### src/rtl/rv32i_decode_pipe.sv
// rv32i_decode_pipe: registered RV32I decode stage with output FIFO and halt/trap FSM
module rv32i_decode_pipe #(
    parameter int XLEN    = 32,
    parameter int DEPTH   = 2,
    parameter int ALUOP_W = 5
) (
    input  logic               clk,
    input  logic               rst_n,
    input  logic               in_valid,
    output logic               in_ready,
    input  logic [31:0]        instruction,
    output logic               out_valid,
    input  logic               out_ready,
    output logic [ALUOP_W-1:0] ALU_op_d,
    output logic [2:0]         immsel,
    output logic [XLEN-1:0]    imm,
    output logic [4:0]         rd,
    output logic [4:0]         rs1,
    output logic [4:0]         rs2,
    output logic               halt,
    output logic               illegal,
    output logic               halted,
    input  logic               resume
);
    localparam int AW = $clog2(DEPTH);

    typedef struct packed {
        logic [ALUOP_W-1:0] op;
        logic [2:0]         sel;
        logic [XLEN-1:0]    imm;
        logic [4:0]         rd;
        logic [4:0]         rs1;
        logic [4:0]         rs2;
        logic               halt;
        logic               ill;
    } rec_t;

    typedef enum logic [1:0] {RUN, DRAIN, HALTED} state_t;

    logic [6:0]        opc;
    logic [2:0]        f3;
    logic [6:0]        f7;
    logic [4:0]        op5;
    logic [4:0]        alu5;
    logic [2:0]        sel;
    logic              hlt;
    logic              ill;
    logic signed [31:0] imm32;
    rec_t              dec;
    rec_t              head;
    rec_t              mem_q [DEPTH];
    rec_t              mem_d [DEPTH];
    logic [AW:0]       wr_ptr_q, wr_ptr_d;
    logic [AW:0]       rd_ptr_q, rd_ptr_d;
    logic [AW:0]       count_q, count_d;
    state_t            state_q, state_d;
    logic              push;
    logic              pop;

    assign opc = instruction[6:0];
    assign f3  = instruction[14:12];
    assign f7  = instruction[31:25];

    // Arithmetic op from funct3; bit 30 picks SUB only for register form, SRA for both
    always_comb begin
        alu5 = 5'd0;
        case (f3)
            3'b000:  alu5 = (opc[5] && instruction[30]) ? 5'd3 : 5'd2;
            3'b001:  alu5 = 5'd4;
            3'b010:  alu5 = 5'd5;
            3'b011:  alu5 = 5'd6;
            3'b100:  alu5 = 5'd7;
            3'b101:  alu5 = instruction[30] ? 5'd9 : 5'd8;
            3'b110:  alu5 = 5'd10;
            default: alu5 = 5'd11;
        endcase
    end

    // Opcode decode into op, immediate format, halt and illegal flags
    always_comb begin
        op5 = 5'd0;
        sel = 3'd0;
        hlt = 1'b0;
        ill = 1'b0;
        case (opc)
            7'b0110111: begin op5 = 5'd1; sel = 3'd4; end
            7'b0010111: begin op5 = 5'd2; sel = 3'd4; end
            7'b1101111: begin op5 = 5'd2; sel = 3'd5; end
            7'b1100111,
            7'b0000011: begin op5 = 5'd2; sel = 3'd1; end
            7'b0100011: begin op5 = 5'd2; sel = 3'd2; end
            7'b1100011: begin
                sel = 3'd3;
                op5 = f3[2] ? 5'd14 + {3'b0, f3[1:0]} : f3[1] ? 5'd0 : 5'd12 + {4'b0, f3[0]};
            end
            7'b0010011: begin op5 = alu5; sel = 3'd1; end
            7'b0110011: begin
                ill = f7 != 7'b0000000 && f7 != 7'b0100000;
                op5 = ill ? 5'd0 : alu5;
            end
            7'b0001111: ;
            7'b1110011: begin
                hlt = f3 == 3'b000;
                sel = hlt ? 3'd1 : 3'd0;
            end
            default: ill = 1'b1;
        endcase
    end

    // Immediate assembly per format, then sign-extend to XLEN
    always_comb begin
        imm32 = sel == 3'd1 ? {{20{instruction[31]}}, instruction[31:20]} :
                sel == 3'd2 ? {{20{instruction[31]}}, instruction[31:25], instruction[11:7]} :
                sel == 3'd3 ? {{19{instruction[31]}}, instruction[31], instruction[7], instruction[30:25], instruction[11:8], 1'b0} :
                sel == 3'd4 ? {instruction[31:12], 12'b0} :
                sel == 3'd5 ? {{11{instruction[31]}}, instruction[31], instruction[19:12], instruction[20], instruction[30:21], 1'b0} :
                32'sd0;
        dec      = '0;
        dec.op   = ALUOP_W'(op5);
        dec.sel  = sel;
        dec.imm  = XLEN'(imm32);
        dec.rd   = instruction[11:7];
        dec.rs1  = instruction[19:15];
        dec.rs2  = instruction[24:20];
        dec.halt = hlt;
        dec.ill  = ill;
    end

    assign in_ready  = state_q == RUN && count_q != (AW+1)'(DEPTH);
    assign out_valid = count_q != '0;
    assign halted    = state_q == HALTED;
    assign push      = in_valid && in_ready;
    assign pop       = out_valid && out_ready;

    // FIFO write, pointer and occupancy update
    always_comb begin
        mem_d = mem_q;
        if (push) mem_d[wr_ptr_q[AW-1:0]] = dec;
        wr_ptr_d = wr_ptr_q + (AW+1)'(push);
        rd_ptr_d = rd_ptr_q + (AW+1)'(pop);
        count_d  = count_q + (AW+1)'(push) - (AW+1)'(pop);
    end

    // Next state: halt/illegal drains the buffer, then waits for resume
    always_comb begin
        state_d = (state_q == RUN && push && (hlt || ill)) ? DRAIN :
                  (state_q == DRAIN && count_d == '0)     ? HALTED :
                  (state_q == HALTED && resume)           ? RUN :
                  state_q;
    end

    // State, pointers and buffer storage
    always_ff @(posedge clk or negedge rst_n) begin
        if (!rst_n) begin
            state_q  <= RUN;
            wr_ptr_q <= '0;
            rd_ptr_q <= '0;
            count_q  <= '0;
            for (int i = 0; i < DEPTH; i++) mem_q[i] <= '0;
        end else begin
            state_q  <= state_d;
            wr_ptr_q <= wr_ptr_d;
            rd_ptr_q <= rd_ptr_d;
            count_q  <= count_d;
            mem_q    <= mem_d;
        end
    end

    assign head     = out_valid ? mem_q[rd_ptr_q[AW-1:0]] : '0;
    assign ALU_op_d = head.op;
    assign immsel   = head.sel;
    assign imm      = head.imm;
    assign rd       = head.rd;
    assign rs1      = head.rs1;
    assign rs2      = head.rs2;
    assign halt     = head.halt;
    assign illegal  = head.ill;
endmodule

### config.mk
export PLATFORM = asap7
export DESIGN_NAME = rv32i_decode_pipe
export DESIGN_NICKNAME = d
export VERILOG_FILES = /design/src/rtl/rv32i_decode_pipe.sv
export SDC_FILE = /design/constraint.sdc
export NUM_CORES = 1
export LEC_CHECK = 0
export BUFFER_PORTS_ARGS = -buffer_cell BUFx4_ASAP7_75t_R
export CAP_MARGIN = 0
export CORE_ASPECT_RATIO = 1.25
export CORE_MARGIN = 1
export CORE_UTILIZATION = 60
export CORNER = WC
export DETAILED_ROUTE_END_ITERATION = 12
export PLACE_DENSITY = 0.83
export SETUP_SLACK_MARGIN = 5.0
export SKIP_CTS_REPAIR_TIMING = 1
export SLEW_MARGIN = 10
export SYNTH_ARGS = -nofsm -noshare
export SYNTH_HDL_FRONTEND = slang
export SYNTH_SLANG_ARGS = --single-unit
### constraint.sdc
# times in ps, capacitances in fF
create_clock -name clk -period 1071 [get_ports clk]
set_input_delay 160.65 -clock clk [delete_from_list [all_inputs] [get_ports clk]]
set_output_delay 160.65 -clock clk [all_outputs]
set_load 2 [all_outputs]
### asap7_excerpts/config.mk
# Some lines of asap7/config.mk
# The design's config.mk overrides what is set with ?=.
export DONT_USE_CELLS          = *x1p*_ASAP7* *xp*_ASAP7*
export DONT_USE_CELLS          += SDF* ICG*
export IO_PLACER_H             ?= M4
export IO_PLACER_V             ?= M5
export MIN_ROUTING_LAYER       ?= M2
export MIN_CLK_ROUTING_LAYER   ?= M4
export MAX_ROUTING_LAYER       ?= M7
### asap7_excerpts/tech.lef
# Some lines of asap7/lef/asap7_tech_1x_201209.lef
LAYER M1
  TYPE ROUTING ;
  DIRECTION VERTICAL ;
  PITCH 0.036 ;
  WIDTH 0.018 ;
END M1
LAYER M2
  TYPE ROUTING ;
  DIRECTION HORIZONTAL ;
  WIDTH 0.018 ;
  PITCH 0.045 0.036 ;
END M2
LAYER M3
  TYPE ROUTING ;
  DIRECTION VERTICAL ;
  PITCH 0.036 ;
  WIDTH 0.018 ;
END M3
LAYER M4
  TYPE ROUTING ;
  DIRECTION HORIZONTAL ;
  PITCH 0.048 ;
  WIDTH 0.024 ;
END M4
LAYER M5
  TYPE ROUTING ;
  DIRECTION VERTICAL ;
  PITCH 0.048 ;
  WIDTH 0.024 ;
END M5
LAYER M6
  TYPE ROUTING ;
  DIRECTION HORIZONTAL ;
  PITCH 0.064 ;
  WIDTH 0.032 ;
END M6
LAYER M7
  TYPE ROUTING ;
  DIRECTION VERTICAL ;
  PITCH 0.064 ;
  WIDTH 0.032 ;
  TYPE ROUTING ;
  DIRECTION VERTICAL ;
END M7
# Some lines of asap7/lef/asap7sc7p5t_28_R_1x_220121a.lef
SITE asap7sc7p5t
  CLASS CORE ;
  SIZE 0.054 BY 0.270 ;
END asap7sc7p5t
### asap7_excerpts/setRC.tcl
# Some lines of asap7/setRC.tcl
# Resistance in kohm and capacitance in fF, per um of wire. Final timing uses extracted values instead.
set_layer_rc -layer M2 -resistance 4.62311E-02 -capacitance 1.84542E-01
set_layer_rc -layer M3 -resistance 3.63251E-02 -capacitance 1.53955E-01
set_layer_rc -layer M4 -resistance 2.03083E-02 -capacitance 1.89434E-01
set_layer_rc -layer M5 -resistance 1.93005E-02 -capacitance 1.71593E-01
set_layer_rc -layer M6 -resistance 1.18619E-02 -capacitance 1.76146E-01
set_layer_rc -layer M7 -resistance 1.25311E-02 -capacitance 1.47030E-01
set_wire_rc -signal -resistance 3.23151E-02 -capacitance 1.73323E-01
set_wire_rc -clock -resistance 5.13971E-02 -capacitance 1.44549E-01
### asap7_excerpts/cells.lib
/* An excerpt, not the whole library; the values are those that the flow read. Cells: for some kinds
   of gate, the type with the most total area after synthesis (run 1). Some cells of the worst setup
   path after synthesis (run 1) are included. Some of that path's arcs have their delay table, with
   only the index points near the path's slews and loads. Where several tables fit an arc's edges,
   the slowest sets its delay; tables that set no delay on this path are left out. Further tables
   are examples, with their first few index points only. Units and nominal conditions, the same in
   each file, are given once. Other cells, attributes and tables are omitted. */
/* asap7/lib/NLDM/asap7sc7p5t_AO_RVT_SS_nldm_211120.lib.gz */
library (asap7sc7p5t_AO_RVT_SS_nldm_211120) {
  delay_model : table_lookup;
  capacitive_load_unit (1,ff);
  leakage_power_unit : "1pW";
  time_unit : "1ps";
  voltage_unit : "1V";
  input_threshold_pct_fall : 50;
  input_threshold_pct_rise : 50;
  nom_temperature : 100;
  nom_voltage : 0.63;
  output_threshold_pct_fall : 50;
  output_threshold_pct_rise : 50;
  slew_lower_threshold_pct_fall : 10;
  slew_lower_threshold_pct_rise : 10;
  slew_upper_threshold_pct_fall : 90;
  slew_upper_threshold_pct_rise : 90;
  operating_conditions (PVT_0P63V_100C) {
    process : 1;
    temperature : 100;
    voltage : 0.63;
  }
  lu_table_template (delay_template_7x7_x1) {
    variable_1 : input_net_transition;
    variable_2 : total_output_net_capacitance;
  }
  cell (AO221x1_ASAP7_75t_R) {
    area : 0.1458;
    pin (Y) {
      direction : output;
      function : "(A1 * A2) + (B1 * B2) + (C)";
      max_capacitance : 46.08;
      timing () {
        related_pin : "B1";
        timing_sense : positive_unate;
        timing_type : combinational;
        when : "(A1 * !A2 * B2 * !C)";
        cell_rise (delay_template_7x7_x1) {
          index_1 ("40, 80");
          index_2 ("0.72, 1.44, 2.88");
          values ( \
            "44.6973, 50.5483, 60.7578", \
            "55.2437, 61.3015, 71.7466" \
          );
        }
      }
    }
    pin (A1) {
      direction : input;
      capacitance : 0.437155;
    }
    pin (A2) {
      direction : input;
      capacitance : 0.404668;
    }
    pin (B1) {
      direction : input;
      capacitance : 0.483656;
    }
    pin (B2) {
      direction : input;
      capacitance : 0.451061;
    }
    pin (C) {
      direction : input;
      capacitance : 0.447895;
    }
  }
}
/* asap7/lib/NLDM/asap7sc7p5t_INVBUF_RVT_SS_nldm_220122.lib.gz */
library (asap7sc7p5t_INVBUF_RVT_SS_nldm_211120) {
  lu_table_template (delay_template_7x7_x1) {
    variable_1 : input_net_transition;
    variable_2 : total_output_net_capacitance;
  }
  cell (BUFx2_ASAP7_75t_R) {
    area : 0.0729;
    leakage_power () {
      value : 1885.9;
    }
    pin (Y) {
      direction : output;
      function : "A";
      max_capacitance : 92.16;
    }
    pin (A) {
      direction : input;
      capacitance : 0.5065;
    }
  }
  cell (BUFx6f_ASAP7_75t_R) {
    area : 0.1458;
    pin (Y) {
      direction : output;
      function : "A";
      max_capacitance : 184.32;
      timing () {
        related_pin : "A";
        timing_sense : positive_unate;
        timing_type : combinational;
        cell_fall (delay_template_7x7_x1) {
          index_1 ("20, 40, 80, 160");
          index_2 ("2.88, 5.76, 11.52");
          values ( \
            "28.8082, 32.1925, 37.8381", \
            "35.6888, 39.0962, 44.7122", \
            "45.8207, 49.4843, 55.4354", \
            "59.1864, 63.2342, 69.599" \
          );
        }
      }
    }
    pin (A) {
      direction : input;
      capacitance : 1.11924;
    }
  }
}
/* asap7/lib/NLDM/asap7sc7p5t_OA_RVT_SS_nldm_211120.lib.gz */
library (asap7sc7p5t_OA_RVT_SS_nldm_211120) {
  lu_table_template (delay_template_7x7_x1) {
    variable_1 : input_net_transition;
    variable_2 : total_output_net_capacitance;
  }
  power_lut_template (power_template_7x7_x1) {
    variable_1 : input_transition_time;
    variable_2 : total_output_net_capacitance;
  }
  cell (OA211x2_ASAP7_75t_R) {
    area : 0.11664;
    leakage_power () {
      value : 2244.72;
    }
    pin (Y) {
      direction : output;
      function : "(A1 * B * C) + (A2 * B * C)";
      max_capacitance : 92.16;
      internal_power () {
        related_pin : "C";
        when : "(!A1 * A2 * B)";
        rise_power (power_template_7x7_x1) {
          index_1 ("5, 10");
          index_2 ("1.44, 2.88, 5.76");
          values ( \
            "0.144204, 0.147983, 0.153356", \
            "0.143526, 0.147316, 0.152739" \
          );
        }
      }
    }
    pin (A1) {
      direction : input;
      capacitance : 0.452518;
    }
    pin (A2) {
      direction : input;
      capacitance : 0.481403;
    }
    pin (B) {
      direction : input;
      capacitance : 0.364942;
    }
    pin (C) {
      direction : input;
      capacitance : 0.375156;
    }
  }
  cell (OAI21x1_ASAP7_75t_R) {
    area : 0.11664;
    pin (Y) {
      direction : output;
      function : "(!A1 * !A2) + (!B)";
      max_capacitance : 46.08;
      timing () {
        related_pin : "A2";
        timing_sense : negative_unate;
        timing_type : combinational;
        cell_fall (delay_template_7x7_x1) {
          index_1 ("20, 40");
          index_2 ("2.88, 5.76");
          values ( \
            "24.5321, 37.1609", \
            "29.7873, 42.5537" \
          );
        }
      }
    }
    pin (A1) {
      direction : input;
      capacitance : 1.02824;
    }
    pin (A2) {
      direction : input;
      capacitance : 0.874367;
    }
    pin (B) {
      direction : input;
      capacitance : 1.16756;
    }
  }
}
/* asap7/lib/NLDM/asap7sc7p5t_SEQ_RVT_SS_nldm_220123.lib */
library (asap7sc7p5t_SEQ_RVT_SS_nldm_220123) {
  power_lut_template (passive_power_template_7x1) {
    variable_1 : input_transition_time;
  }
  cell (DFFASRHQNx1_ASAP7_75t_R) {
    area : 0.37908;
    leakage_power () {
      value : 4004.39;
    }
    pin (QN) {
      direction : output;
      function : "IQN";
      max_capacitance : 46.08;
    }
    pin (CLK) {
      direction : input;
      capacitance : 0.433982;
      internal_power () {
        when : "(!D * !RESETN * !SETN * !QN)";
        rise_power (passive_power_template_7x1) {
          index_1 ("5, 10, 20");
          values ( \
            "0.212268, 0.210696, 0.208206" \
          );
        }
      }
    }
    pin (D) {
      direction : input;
      capacitance : 0.527811;
    }
    pin (RESETN) {
      direction : input;
      capacitance : 0.704025;
    }
    pin (SETN) {
      direction : input;
      capacitance : 1.02641;
    }
    ff (IQN,IQNN) {
      clear : "!SETN";
      clocked_on : "CLK";
      next_state : "!D";
      preset : "!RESETN";
    }
  }
}
/* asap7/lib/NLDM/asap7sc7p5t_SIMPLE_RVT_SS_nldm_211120.lib.gz */
library (asap7sc7p5t_SIMPLE_RVT_SS_nldm_211120) {
  lu_table_template (delay_template_7x7_x1) {
    variable_1 : input_net_transition;
    variable_2 : total_output_net_capacitance;
  }
  cell (AND4x2_ASAP7_75t_R) {
    area : 0.11664;
    pin (Y) {
      direction : output;
      function : "(A * B * C * D)";
      max_capacitance : 92.16;
      timing () {
        related_pin : "D";
        timing_sense : positive_unate;
        timing_type : combinational;
        cell_rise (delay_template_7x7_x1) {
          index_1 ("20, 40");
          index_2 ("2.88, 5.76");
          values ( \
            "62.7108, 74.7944", \
            "66.1273, 78.1732" \
          );
        }
      }
    }
    pin (A) {
      direction : input;
      capacitance : 0.551918;
    }
    pin (B) {
      direction : input;
      capacitance : 0.510145;
    }
    pin (C) {
      direction : input;
      capacitance : 0.506516;
    }
    pin (D) {
      direction : input;
      capacitance : 0.524189;
    }
  }
  cell (NAND2x1_ASAP7_75t_R) {
    area : 0.08748;
    leakage_power () {
      value : 1019.9;
    }
    pin (Y) {
      direction : output;
      function : "(!A) + (!B)";
      max_capacitance : 46.08;
    }
    pin (A) {
      direction : input;
      capacitance : 0.924899;
    }
    pin (B) {
      direction : input;
      capacitance : 0.924444;
    }
  }
  cell (NOR2x2_ASAP7_75t_R) {
    area : 0.1458;
    pin (Y) {
      direction : output;
      function : "(!A * !B)";
      max_capacitance : 92.16;
      timing () {
        related_pin : "B";
        timing_sense : negative_unate;
        timing_type : combinational;
        cell_rise (delay_template_7x7_x1) {
          index_1 ("10, 20, 40, 80");
          index_2 ("2.88, 5.76, 11.52");
          values ( \
            "18.5848, 27.926, 46.3576", \
            "21.4803, 30.8185, 49.2726", \
            "27.0768, 37.1449, 55.6709", \
            "34.1829, 47.7069, 68.4338" \
          );
        }
      }
    }
    pin (A) {
      direction : input;
      capacitance : 1.81013;
    }
    pin (B) {
      direction : input;
      capacitance : 1.92722;
    }
  }
}
## The excerpt's cells in the synthesized netlist (run 1)

Instances and area:

| cell type | count | total area (um^2) |
|---|---|---|
| DFFASRHQNx1 | 120 | 45.490 |
| OA211x2 | 66 | 7.698 |
| NAND2x1 | 80 | 6.998 |
| BUFx2 | 93 | 6.780 |
| AO221x1 | 12 | 1.750 |
| OAI21x1 | 7 | 0.816 |
| BUFx6f | 5 | 0.729 |
| NOR2x2 | 1 | 0.146 |
| AND4x2 | 1 | 0.117 |
| other types (27) | 370 | 34.613 |
| all cells | 755 | 105.136 |

## Worst setup path after synthesis (run 1), arc by arc

OpenSTA, ideal clock, no wires.

| launch | value |
|---|---|
| kind | in2reg |
| input arrival | 160.6 ps |

Arcs:

| cell type | pins | edges | input slew (ps) | fanout | load (fF) | arc delay (ps) | arrival at the output (ps) |
|---|---|---|---|---|---|---|---|
| BUFx3 | A->Y | fall->fall | 0.0 | 9 | 5.67 | 32.1 | 192.7 |
| NOR2x2 | B->Y | fall->rise | 26.2 | 6 | 3.11 | 24.0 | 216.7 |
| AND4x2 | D->Y | rise->rise | 32.1 | 7 | 4.06 | 69.7 | 286.4 |
| AO221x1 | B1->Y | rise->rise | 45.3 | 1 | 0.59 | 45.0 | 331.4 |
| BUFx3 | A->Y | rise->rise | 19.7 | 8 | 4.72 | 35.1 | 366.5 |
| OAI21x1 | A2->Y | rise->fall | 28.6 | 4 | 4.03 | 31.9 | 398.4 |
| BUFx6f | A->Y | fall->fall | 46.0 | 10 | 8.98 | 43.8 | 442.2 |
| AOI22x1 | B1->Y | fall->rise | 23.1 | 1 | 0.53 | 21.6 | 463.8 |

| at the end point | value |
|---|---|
| arrival time | 463.8 ps |
| required time | 1031.4 ps |
| path slack | 567.6 ps |

==> results.txt, run 1 <==
----------------------------------------------------
[Timing]
  Endpoints failing hold ... 0
  Final total negative setup slack ... 0 ps
  Fin worst setup slack ... 296 ps
  Final critical delay including setup and external delays ... 775 ps
  Number of max-slew violations in the final report ... 0
  Worst clock skew ... 7.68 ps
  Unrepaired setup endpoints after global routing ... false
  Maximum clock frequency ... 1290 MHz
  Part of the cycle the worst path needs ... 0.724
  Actual transition at the worst max-transition pin ... 275 ps
  Slew headroom ... 0.140
  Final setup violating endpoints ... 0

[Routing]
  Final wirelength ... 2110 um
  Post-route DRC ... 0
  Number of nets with antenna violations after routing ... 0
  1st-iter DRT viols ... 241
  DRT Pass-1 Iters ... 4
  Wire length per cell ... 2.10 um
  Avg Vias per Cell ... 7.27
  Number of vias in the routed layout ... 7296

[Finish]
  Register cell area after layout ... 45.5 sq um
  Count of nets after finishing ... 920
  Layout Cells excl Fill ... 1004
  Number of fill cells ... 864
  Area of the multi-input gates ... 47.1 sq um
  Number of antenna repair diodes ... 0
  Fraction of final layout cells sized beyond drive strength 1 ... 0.318
  Signed area change from the synthesized netlist to the final layout ... 14.9%

[Place]
  Pre-CTS setup slack ... 399 ps
  RePlAce Congestion ... 0.560
  Placed instance count ... 972
  Hpwl dp ... 1490 um
  Number of buffer cells added on primary ports ... 96

[Yosys]
  Portion of the post-synthesis area used by sequential elements ... 0.433
  Seq cells post-synth ... 120
  Area of the mapped netlist ... 105 sq um
  Count of synthesis-stage warnings from yosys ... 1
  Cell count after synthesis ... 755
  Number of distinct library cell variants in the gate-level netlist after synthesis ... 36
  Syn Area/Cell ... 0.139 sq um

[Die]
  Die footprint ... 232 sq um
  Initial core utilization ... 0.613
  Die width ... 13.8 um
  Vertical die dimension ... 16.8 um
  Area of the core ... 172 sq um
  Floorplan row count ... 54
  # IOs ... 97

[Clock tree]
  Root buffer selected by CTS ... BUFx4
  Max Root-Sink Buffers ... 2
  Clock buffer count from CTS ... 17
  Clock transition at path regs ... 21 ps
  Sink Count ... 120
  H-tree lvl count ... 4
  Skew-Pair Late Insertion Delay ... 122 ps
  Clock tree from TritonCTS ... built

[Status]
  Run status ... completed

[Power]
  Cell leakage power ... 1310 nW
  Power Density ... 2990 mW/mm^2
  Maximum VDD drop ... 1100 uV

[Setup path]
  Critical Path Source Type ... flip-flop
  Data arrival, critical path ... 614 ps
  Reg-to-reg critical path endpoint ... mem_q[32]$_DFFE_PN0P_
  Critical path required time ... 910 ps
  Worst reg2reg startpoint ... count_q[1]$_DFF_PN0_
  Crit-path max FO ... 50
  Worst Setup Path Type ... reg -> out
  Worst R2R Setup Slack ... 399 ps
  Worst Reg-to-Reg Cells ... 6
  Critical Path End Type ... output port

[Global routing]
  Global-route wire length before repair ... 3410 um
  Global router's overall resource usage ... 0.113
  Via count of the first global-routing pass ... 6760
  Largest net degree at the start of global routing ... 71
  Final global-route overflow total ... 0

[Hold path]
  Worst hold-check path type ... in -> async

[Flow run]
  Total of max-cap violations ... 0

----------------------------------------------------
-- worst max-delay path, cell delays in order, from the launching register on --
cell	delay [ps]
DFFASRHQNx1	181
BUFx3	147
NAND2x1	29
OA211x2	66
BUFx4	46
-- sequential cells by signal, summed over array words and instances, names as in the netlist --
| signal | cells |
|---|---|
| mem_q | 114 |
| count_q | 2 |
| state_q | 2 |
| rd_ptr_q | 1 |
| wr_ptr_q | 1 |
-- layout make-up --
cell class              instances  area share
clock inverters                 2     0.00145
well taps                     108      0.0261
clock buffers                  30      0.0465
inverters                      73      0.0264
flip-flops and latches        120       0.377
tie cells                     120      0.0435
multi-input cells             443       0.390
repair buffers                108      0.0894
-- synthesized netlist by cell type, drive strengths merged --
| cell type | number | share of area |
|---|---|---|
| OAI21 | 7 | 0.0078 |
| AO21 | 44 | 0.037 |
| AO211 | 1 | 0.0022 |
| INV | 73 | 0.030 |
| NAND2 | 80 | 0.067 |
| OR4 | 4 | 0.0039 |
| OA22 | 1 | 0.0014 |
| OAI22 | 6 | 0.0083 |
| AND4 | 2 | 0.0021 |
| NOR2 | 41 | 0.035 |
| OR3 | 8 | 0.0067 |
| XNOR2 | 4 | 0.0061 |
| AOI211 | 1 | 0.0017 |
| AO221 | 12 | 0.017 |
| AND2 | 36 | 0.031 |
| OA211 | 66 | 0.073 |
| BUF | 118 | 0.089 |
| NOR3 | 1 | 0.0015 |
| OA21 | 29 | 0.028 |
| AOI22 | 43 | 0.060 |
| AO22 | 1 | 0.0012 |
| AND3 | 12 | 0.010 |
| DFFASRHQN | 120 | 0.43 |
| AO32 | 4 | 0.0044 |
| AOI21 | 31 | 0.034 |
| OR5 | 2 | 0.0022 |
| OR2 | 5 | 0.0042 |
| AND5 | 2 | 0.0039 |
| TIEHI | 1 | 0.00042 |
-- layer usage --
metal | vias up | GRT usage | routed length, um
M4 | 62 | 0.0265 | 247
M1 | 2662 | - | -
M3 | 546 | 0.244 | 1140
M6 | 0 | 0 | 0
M5 | 0 | 0.0317 | 57
M2 | 4026 | 0.250 | 666
M7 | - | 0 | 0
-- through the flow --
step	power (mW)	hold slack, ps	cell area, sq um	utilization
after floorplan	0.206	80.3	110	-
after global placement	0.237	82.6	115	0.670
after detailed placement	0.238	83.4	115	0.670
after CTS	0.362	77.8	121	0.704
after global routing	0.371	73.5	121	0.704
final	0.361	72.8	121	0.704
-- logic make-up after synthesis --
| logic type | after synthesis | share of synthesized area |
|---|---|---|
| xor gates and xnor gates | 4 | 0.00610 |
| AOI/OAI and AO/OA | 246 | 0.276 |
| and+or+nand+nor | 193 | 0.166 |
| other | 1 | 0.000416 |
| buffers and inverters | 191 | 0.119 |
| DFF | 120 | 0.433 |
-- power by group --
group	total, mW	switching (mW)	leakage (nW)	internal, mW
registers	0.0908	0.00563	314	0.0849
clock network	0.125	0.0406	116	0.0840
logic	0.145	0.0685	883	0.0757
-- layout by cell type (no fill, tap or decap), types with 12 or more instances in the layout --
master       Yosys  final
AO221x1         12     12
NAND2x1         80     80
BUFx4            0     96
TIEHIx1          1    120
NOR2x1          40     40
DFFASRHQNx1    120    120
AOI21x1         31     31
AND3x1          12     12
INVx1           73     73
AO21x1          44     44
BUFx10           0     22
OA21x2          29     29
OA211x2         66     66
AOI22x1         43     43
AND2x2          35     35
-- worst max-delay path by stage --
stage	startpoint	end	slack (ps)	depth (start not counted)
2_1_floorplan	instruction[2]	mem_q[100]$_DFFE_PN0P_	568	8
3_3_place_gp	instruction[2]	mem_q[98]$_DFFE_PN0P_	412	7
3_5_place_dp	in_valid	mem_q[32]$_DFFE_PN0P_	399	7
4_1_cts	rd_ptr_q[0]$_DFF_PN0_	imm[6]	304	4
5_1_grt	rd_ptr_q[0]$_DFF_PN0_	imm[16]	272	4
6_report	rd_ptr_q[0]$_DFF_PN0_	imm[21]	296	4
Power figures use the tool's default switching activity.
==> run 2: changes to the inputs <==
--- a/config.mk
+++ b/config.mk
@@ -9,10 +9,10 @@
 export CAP_MARGIN = 0
 export CORE_ASPECT_RATIO = 1.25
 export CORE_MARGIN = 1
-export CORE_UTILIZATION = 60
+export CORE_UTILIZATION = 59
 export CORNER = WC
 export DETAILED_ROUTE_END_ITERATION = 12
-export PLACE_DENSITY = 0.83
+export PLACE_DENSITY = 0.82
 export SETUP_SLACK_MARGIN = 5.0
 export SKIP_CTS_REPAIR_TIMING = 1
 export SLEW_MARGIN = 10
==> constraint.sdc (replaced) <==
# times in ps, capacitances in fF
create_clock -name clk -period 790 [get_ports clk]
set_input_delay 118.5 -clock clk [delete_from_list [all_inputs] [get_ports clk]]
set_output_delay 118.5 -clock clk [all_outputs]
set_load 2 [all_outputs]
==> results.txt, run 2 (synthesis gave the netlist of run 1 again) <==
----------------------------------------------------
[Place]
  Number of buffer cells added on primary ports ... 96 (unchanged)
  Hpwl dp ... 1520 um (+1.8%)
  RePlAce Congestion ... 0.563 (+0.52%)
  Area post-placement ... 115 sq um (+0.30%)
  Pre-CTS setup slack ... 191 ps (-209 ps)

[Global routing]
  Via count of the first global-routing pass ... 6812 (+0.77%)
  Global-route wire length before repair ... 3490 um (+2.2%)
  Final global-route overflow total ... 0 (unchanged)
  Largest net degree at the start of global routing ... 83 (+17%)
  Global router's overall resource usage ... 0.115 (+0.00189)

[Die]
  # IOs ... 97 (unchanged)
  Die footprint ... 236 sq um (+1.5%)
  Initial core utilization ... 0.607 (-0.00557)
  Die width ... 13.9 um (+0.72%)
  Vertical die dimension ... 16.9 um (+0.74%)
  Floorplan row count ... 54 (unchanged)
  Area of the core ... 173 sq um (+0.92%)

[Clock tree]
  Max Root-Sink Buffers ... 2 (unchanged)
  Skew-Pair Late Insertion Delay ... 127 ps (+5 ps)
  H-tree lvl count ... 4 (unchanged)
  Clock buffer count from CTS ... 17 (unchanged)
  Clock transition at path regs ... 22 ps (+2 ps)
  Root buffer selected by CTS ... BUFx4
  Sink Count ... 120 (unchanged)
  Clock tree from TritonCTS ... built

[Setup path]
  Data arrival, critical path ... 525 ps (-89 ps)
  Critical Path End Type ... output port
  Worst Setup Path Type ... reg -> out
  Worst reg2reg startpoint ... count_q[1]$_DFF_PN0_
  Crit-path max FO ... 31 (-38%)
  Worst path buffer plus inverter count ... 2 (unchanged)
  Critical path required time ... 672 ps (-239 ps)
  Worst path max stage delay ... 140 ps (-41 ps)
  Slowest cell on the critical path ... DFFASRHQNx1
  Worst R2R Setup Slack ... 189 ps (-210 ps)
  Worst Reg-to-Reg Cells ... 6 (unchanged)
  Reg-to-reg critical path endpoint ... mem_q[79]$_DFFE_PN0P_
  Critical Path Source Type ... flip-flop
  List of cells traversed by the critical path ... NAND2x1 > BUFx2 > OA211x2 > BUFx4
  Gate family responsible for the most delay along the worst path ... flip-flops

[Finish]
  Post-route design area ... 121 sq um (about the same)
  Most frequent cells in the layout ... DFFASRHQNx1, TIEHIx1, BUFx4
  Number of flip-flops in the largest register ... 114 (unchanged)
  Count of nets after finishing ... 923 (+0.33%)
  Register containing the most flip-flops in the final layout ... mem_q
  Signed area change from the synthesized netlist to the final layout ... 14.8% (about the same)
  Largest regs ... mem_q x114, count_q x2, state_q x2
  Number of antenna repair diodes ... 0 (unchanged)
  Fraction of final layout cells sized beyond drive strength 1 ... 0.320 (+0.00152)
  Number of fill cells ... 885 (+2.4%)

[Timing]
  Actual transition at the worst max-transition pin ... 277 ps (+1.35 ps)
  Slew headroom ... 0.135 (-0.00421)
  Number of max-slew violations in the final report ... 0 (unchanged)
  Unrepaired setup endpoints after global routing ... false
  Final setup violating endpoints ... 0 (unchanged)
  Endpoints failing hold ... 0 (unchanged)
  Final critical delay including setup and external delays ... 644 ps
  Final total negative setup slack ... 0 ps (unchanged)
  Maximum clock frequency ... 1550 MHz
  Fin worst setup slack ... 146 ps (-150 ps)
  Worst clock skew ... 11.4 ps (+3.67 ps)
  Part of the cycle the worst path needs ... 0.815

[Routing]
  Wire length per cell ... 2.14 um (+1.7%)
  Number of vias in the routed layout ... 7331 (+0.48%)
  Final wirelength ... 2150 um (+1.9%)
  Number of nets with antenna violations after routing ... 0 (unchanged)
  DRT Pass-1 Iters ... 5 (+1)
  Avg Vias per Cell ... 7.29 (+0.28%)
  Post-route DRC ... 0 (unchanged)
  1st-iter DRT viols ... 274 (+14%)

[Power]
  Fraction of power spent switching nets ... 0.326 (+0.00728)
  Internal power consumption ... 0.322 mW (+32%)
  Power Density ... 3970 mW/mm^2 (+33%)
  Post-route total power ... 0.479 mW (+33%)
  Maximum VDD drop ... 1890 uV (+71%)
  Switching component of the power ... 0.156 mW (+36%)
  Power share of the clock group ... 0.333 (-0.013)
  Cell leakage power ... 1310 nW (+0.12%)
  Proportion of power drawn by combinational gates ... 0.417 (+0.015)
  Portion of total power attributed to sequential cells ... 0.250 (-0.002)

[Flow run]
  Total of max-cap violations ... 0 (unchanged)

[Hold path]
  Worst hold-check path type ... in -> async

[Status]
  Run status ... completed

----------------------------------------------------
==> run 2: layout make-up <==
type	count	area, sq um	share of cell area
multi-input cells	443	47.1	0.390
flip-flops and latches	120	45.5	0.377
repair buffers	111	11.1	0.0923
tie cells	120	5.25	0.0435
clock buffers	27	5.06	0.0419
inverters	73	3.19	0.0265
well taps	108	3.15	0.0261
clock inverters	4	0.306	0.00254
==> run 2: how the worst max path moves through the flow <==
| stage | startpoint | endpoint | cells after the start |
|---|---|---|---|
| final | count_q[0]$_DFF_PN0_ | imm[9] | 4 |
| after detailed placement | instruction[2] | mem_q[40]$_DFFE_PN0P_ | 7 |
| after global routing | count_q[0]$_DFF_PN0_ | imm[7] | 4 |
| after CTS | count_q[0]$_DFF_PN0_ | imm[7] | 4 |
| after floorplan | instruction[2] | mem_q[100]$_DFFE_PN0P_ | 8 |
| after global placement | instruction[2] | mem_q[97]$_DFFE_PN0P_ | 7 |
==> run 2: power groups by stage <==
stage	logic [mW]	registers [mW]	clock network [mW]
final	0.200	0.120	0.160
after global routing	0.209	0.120	0.165
after CTS	0.203	0.120	0.160
after detailed placement	0.202	0.122	0
after global placement	0.200	0.122	0
after floorplan	0.159	0.119	0
==> run 2: metrics by stage <==
step | util | hold WS, ps | instances
2_1_floorplan | - | 80.3 | 874
3_3_place_gp | 0.666 | 82.0 | 975
3_5_place_dp | 0.666 | 84.1 | 975
4_1_cts | 0.697 | 36.7 | 1006
5_1_grt | 0.697 | 28.8 | 1006
6_report | 0.697 | 29.2 | 1006
==> run 2: routing by layer <==
metal  vias up  wire, um  global-route usage
M4          73       286              0.0321
M1        2667         -                   -
M6           0         0                   0
M3         601      1170               0.247
M2        3990       643               0.253
M7           -         0                   0
M5           0        53              0.0282
==> run 3: changes to the inputs <==
==> constraint.sdc (replaced) <==
# times in ps, capacitances in fF
create_clock -name clk -period 675 [get_ports clk]
set_input_delay 101.25 -clock clk [delete_from_list [all_inputs] [get_ports clk]]
set_output_delay 101.25 -clock clk [all_outputs]
set_load 2 [all_outputs]
==> results.txt, run 3 (synthesis gave the netlist of run 1 again) <==
----------------------------------------------------
[Finish]
  Number of antenna repair diodes ... 0 (unchanged)
  Number of flip-flops in the largest register ... 114 (unchanged)
  Count of nets after finishing ... 926 (+0.33%)
  Most frequent cells in the layout ... DFFASRHQNx1, TIEHIx1, BUFx4
  Number of fill cells ... 858 (-3.1%)
  Post-route design area ... 121 sq um (about the same)
  Register containing the most flip-flops in the final layout ... mem_q
  Fraction of final layout cells sized beyond drive strength 1 ... 0.323 (+0.00302)
  Largest regs ... mem_q x114, count_q x2, state_q x2
  Signed area change from the synthesized netlist to the final layout ... 14.8% (about the same)

[Power]
  Cell leakage power ... 1320 nW (+0.49%)
  Post-route total power ... 0.547 mW (+14%)
  Maximum VDD drop ... 2490 uV (+32%)
  Power Density ... 4530 mW/mm^2 (+14%)

[Die]
  # IOs ... 97 (unchanged)
  Initial core utilization ... 0.607 (unchanged)
  Vertical die dimension ... 16.9 um (unchanged)
  Floorplan row count ... 54 (unchanged)
  Area of the core ... 173 sq um (unchanged)
  Die footprint ... 236 sq um (unchanged)
  Die width ... 13.9 um (unchanged)

[Setup path]
  Worst path max stage delay ... 141 ps (about the same)
  Critical Path Source Type ... flip-flop
  Slowest cell on the critical path ... DFFASRHQNx1
  Critical Path End Type ... output port
  Worst Setup Path Type ... reg -> out
  Data arrival, critical path ... 528 ps (+3 ps)
  Worst Reg-to-Reg Cells ... 5 (-1)
  Critical path required time ... 574 ps (-98 ps)
  Crit-path max FO ... 34 (+9.7%)
  List of cells traversed by the critical path ... NAND2x1 > BUFx2 > OA211x2 > BUFx4

[Hold path]
  Worst hold-check path type ... in -> async

[Routing]
  Final wirelength ... 2150 um (about the same)
  Post-route DRC ... 0 (unchanged)
  DRT Pass-1 Iters ... 4 (-1)
  Wire length per cell ... 2.13 um (-0.35%)
  Number of vias in the routed layout ... 7411 (+1.1%)
  Number of nets with antenna violations after routing ... 0 (unchanged)
  1st-iter DRT viols ... 248 (-9.5%)
  Avg Vias per Cell ... 7.34 (+0.69%)

[Place]
  Area post-placement ... 116 sq um (+0.40%)
  Number of buffer cells added on primary ports ... 96 (unchanged)
  RePlAce Congestion ... 0.549 (-2.4%)
  Hpwl dp ... 1510 um (-0.51%)

[Clock tree]
  Skew-Pair Late Insertion Delay ... 123 ps (-4 ps)
  Max Root-Sink Buffers ... 2 (unchanged)
  Clock tree from TritonCTS ... built
  Clock transition at path regs ... 22 ps (about the same)
  Root buffer selected by CTS ... BUFx4
  Sink Count ... 120 (unchanged)
  Clock buffer count from CTS ... 17 (unchanged)
  H-tree lvl count ... 4 (unchanged)

[Timing]
  Worst clock skew ... 7.18 ps (-4.17 ps)
  Maximum clock frequency ... 1590 MHz
  Tightest hold margin ... 6.19 ps (-23.0 ps)
  Final critical delay including setup and external delays ... 629 ps
  Unrepaired setup endpoints after global routing ... false
  Number of max-slew violations in the final report ... 0 (unchanged)
  Slew headroom ... 0.145 (+0.00946)
  Part of the cycle the worst path needs ... 0.932
  Actual transition at the worst max-transition pin ... 274 ps (-3.03 ps)
  Endpoints failing hold ... 0 (unchanged)
  Final total negative setup slack ... 0 ps (unchanged)
  Final setup violating endpoints ... 0 (unchanged)

[Global routing]
  Largest net degree at the start of global routing ... 93 (+12%)
  Global-route wire length before repair ... 3440 um (-1.5%)
  Via count of the first global-routing pass ... 6968 (+2.3%)
  Final global-route overflow total ... 0 (unchanged)
  Global router's overall resource usage ... 0.113 (-0.00184)

[Flow run]
  Total of max-cap violations ... 0 (unchanged)

[Status]
  Run status ... completed

----------------------------------------------------
==> run 3: changes by cell type in the layout (fill, tap and decap cells not counted) <==
cell / before / now
BUFx6f: 1 / 6
BUFx10: 21 / 17
INVx4: 1 / 5
BUFx5: 4 / 1
BUFx2: 11 / 9
BUFx8: 3 / 1
INVx5: 0 / 2
INVx6: 0 / 2
BUFx3: 2 / 3
INVx3: 3 / 4
==> run 3: final cells by class <==
cell class	instances	area (sq um)	share of cell area
Clock buffer	19	3.75	0.0310
Inverter	73	3.19	0.0265
Tap cell	108	3.15	0.0261
Clock inverter	13	1.17	0.00966
Tie cell	120	5.25	0.0435
Sequential cell	120	45.5	0.377
Timing Repair Buffer	114	11.6	0.0962
Multi-Input combinational cell	443	47.1	0.390
==> run 3: worst paths after layout <==
path	startpoint	endpoint	slack, ps
max	count_q[0]$_DFF_PN0_	imm[3]	46
min	rst_n	mem_q[92]$_DFFE_PN0P_	6
max reg2reg	count_q[1]$_DFF_PN0_	mem_q[18]$_DFFE_PN0P_	110
min reg2reg	mem_q[31]$_DFFE_PN0P_	mem_q[31]$_DFFE_PN0P_	85
max in group asynchronous	rst_n	mem_q[0]$_DFFE_PN0P_	478
min in group clk	resume	state_q[1]$_DFFE_PN0P_	22
==> run 3: metal layers <==
layer	routed length, um	vias to the layer above	share of wire	global-route usage
M1	-	2674	-	-
M2	703	4137	0.33	0.249
M3	1140	532	0.53	0.241
M4	244	68	0.11	0.0306
M5	66	0	0.031	0.0320
M6	0	0	0	0
M7	0	-	0	0
==> run 3: critical path, delay by kind of cell (launching register included) <==
family / cells / cell delay [ps]
AND/OR/NAND/NOR: 1 / 32
buffers and inverters: 2 / 129
flip-flops: 1 / 141
AO/OA/AOI/OAI: 1 / 92
==> run 3: where the power goes <==
group,internal (mW),switching [mW]
sequential,0.135,0.00517
combinational,0.121,0.113
clock,0.0983,0.0742
==> run 3: through the flow <==
stage          worst slack, ps  instances   util
2_1_floorplan              231        874      -
3_3_place_gp               113        978  0.668
3_5_place_dp               102        978  0.668
4_1_cts                   48.1       1010  0.697
5_1_grt                   25.3       1010  0.697
6_report                  45.6       1010  0.697
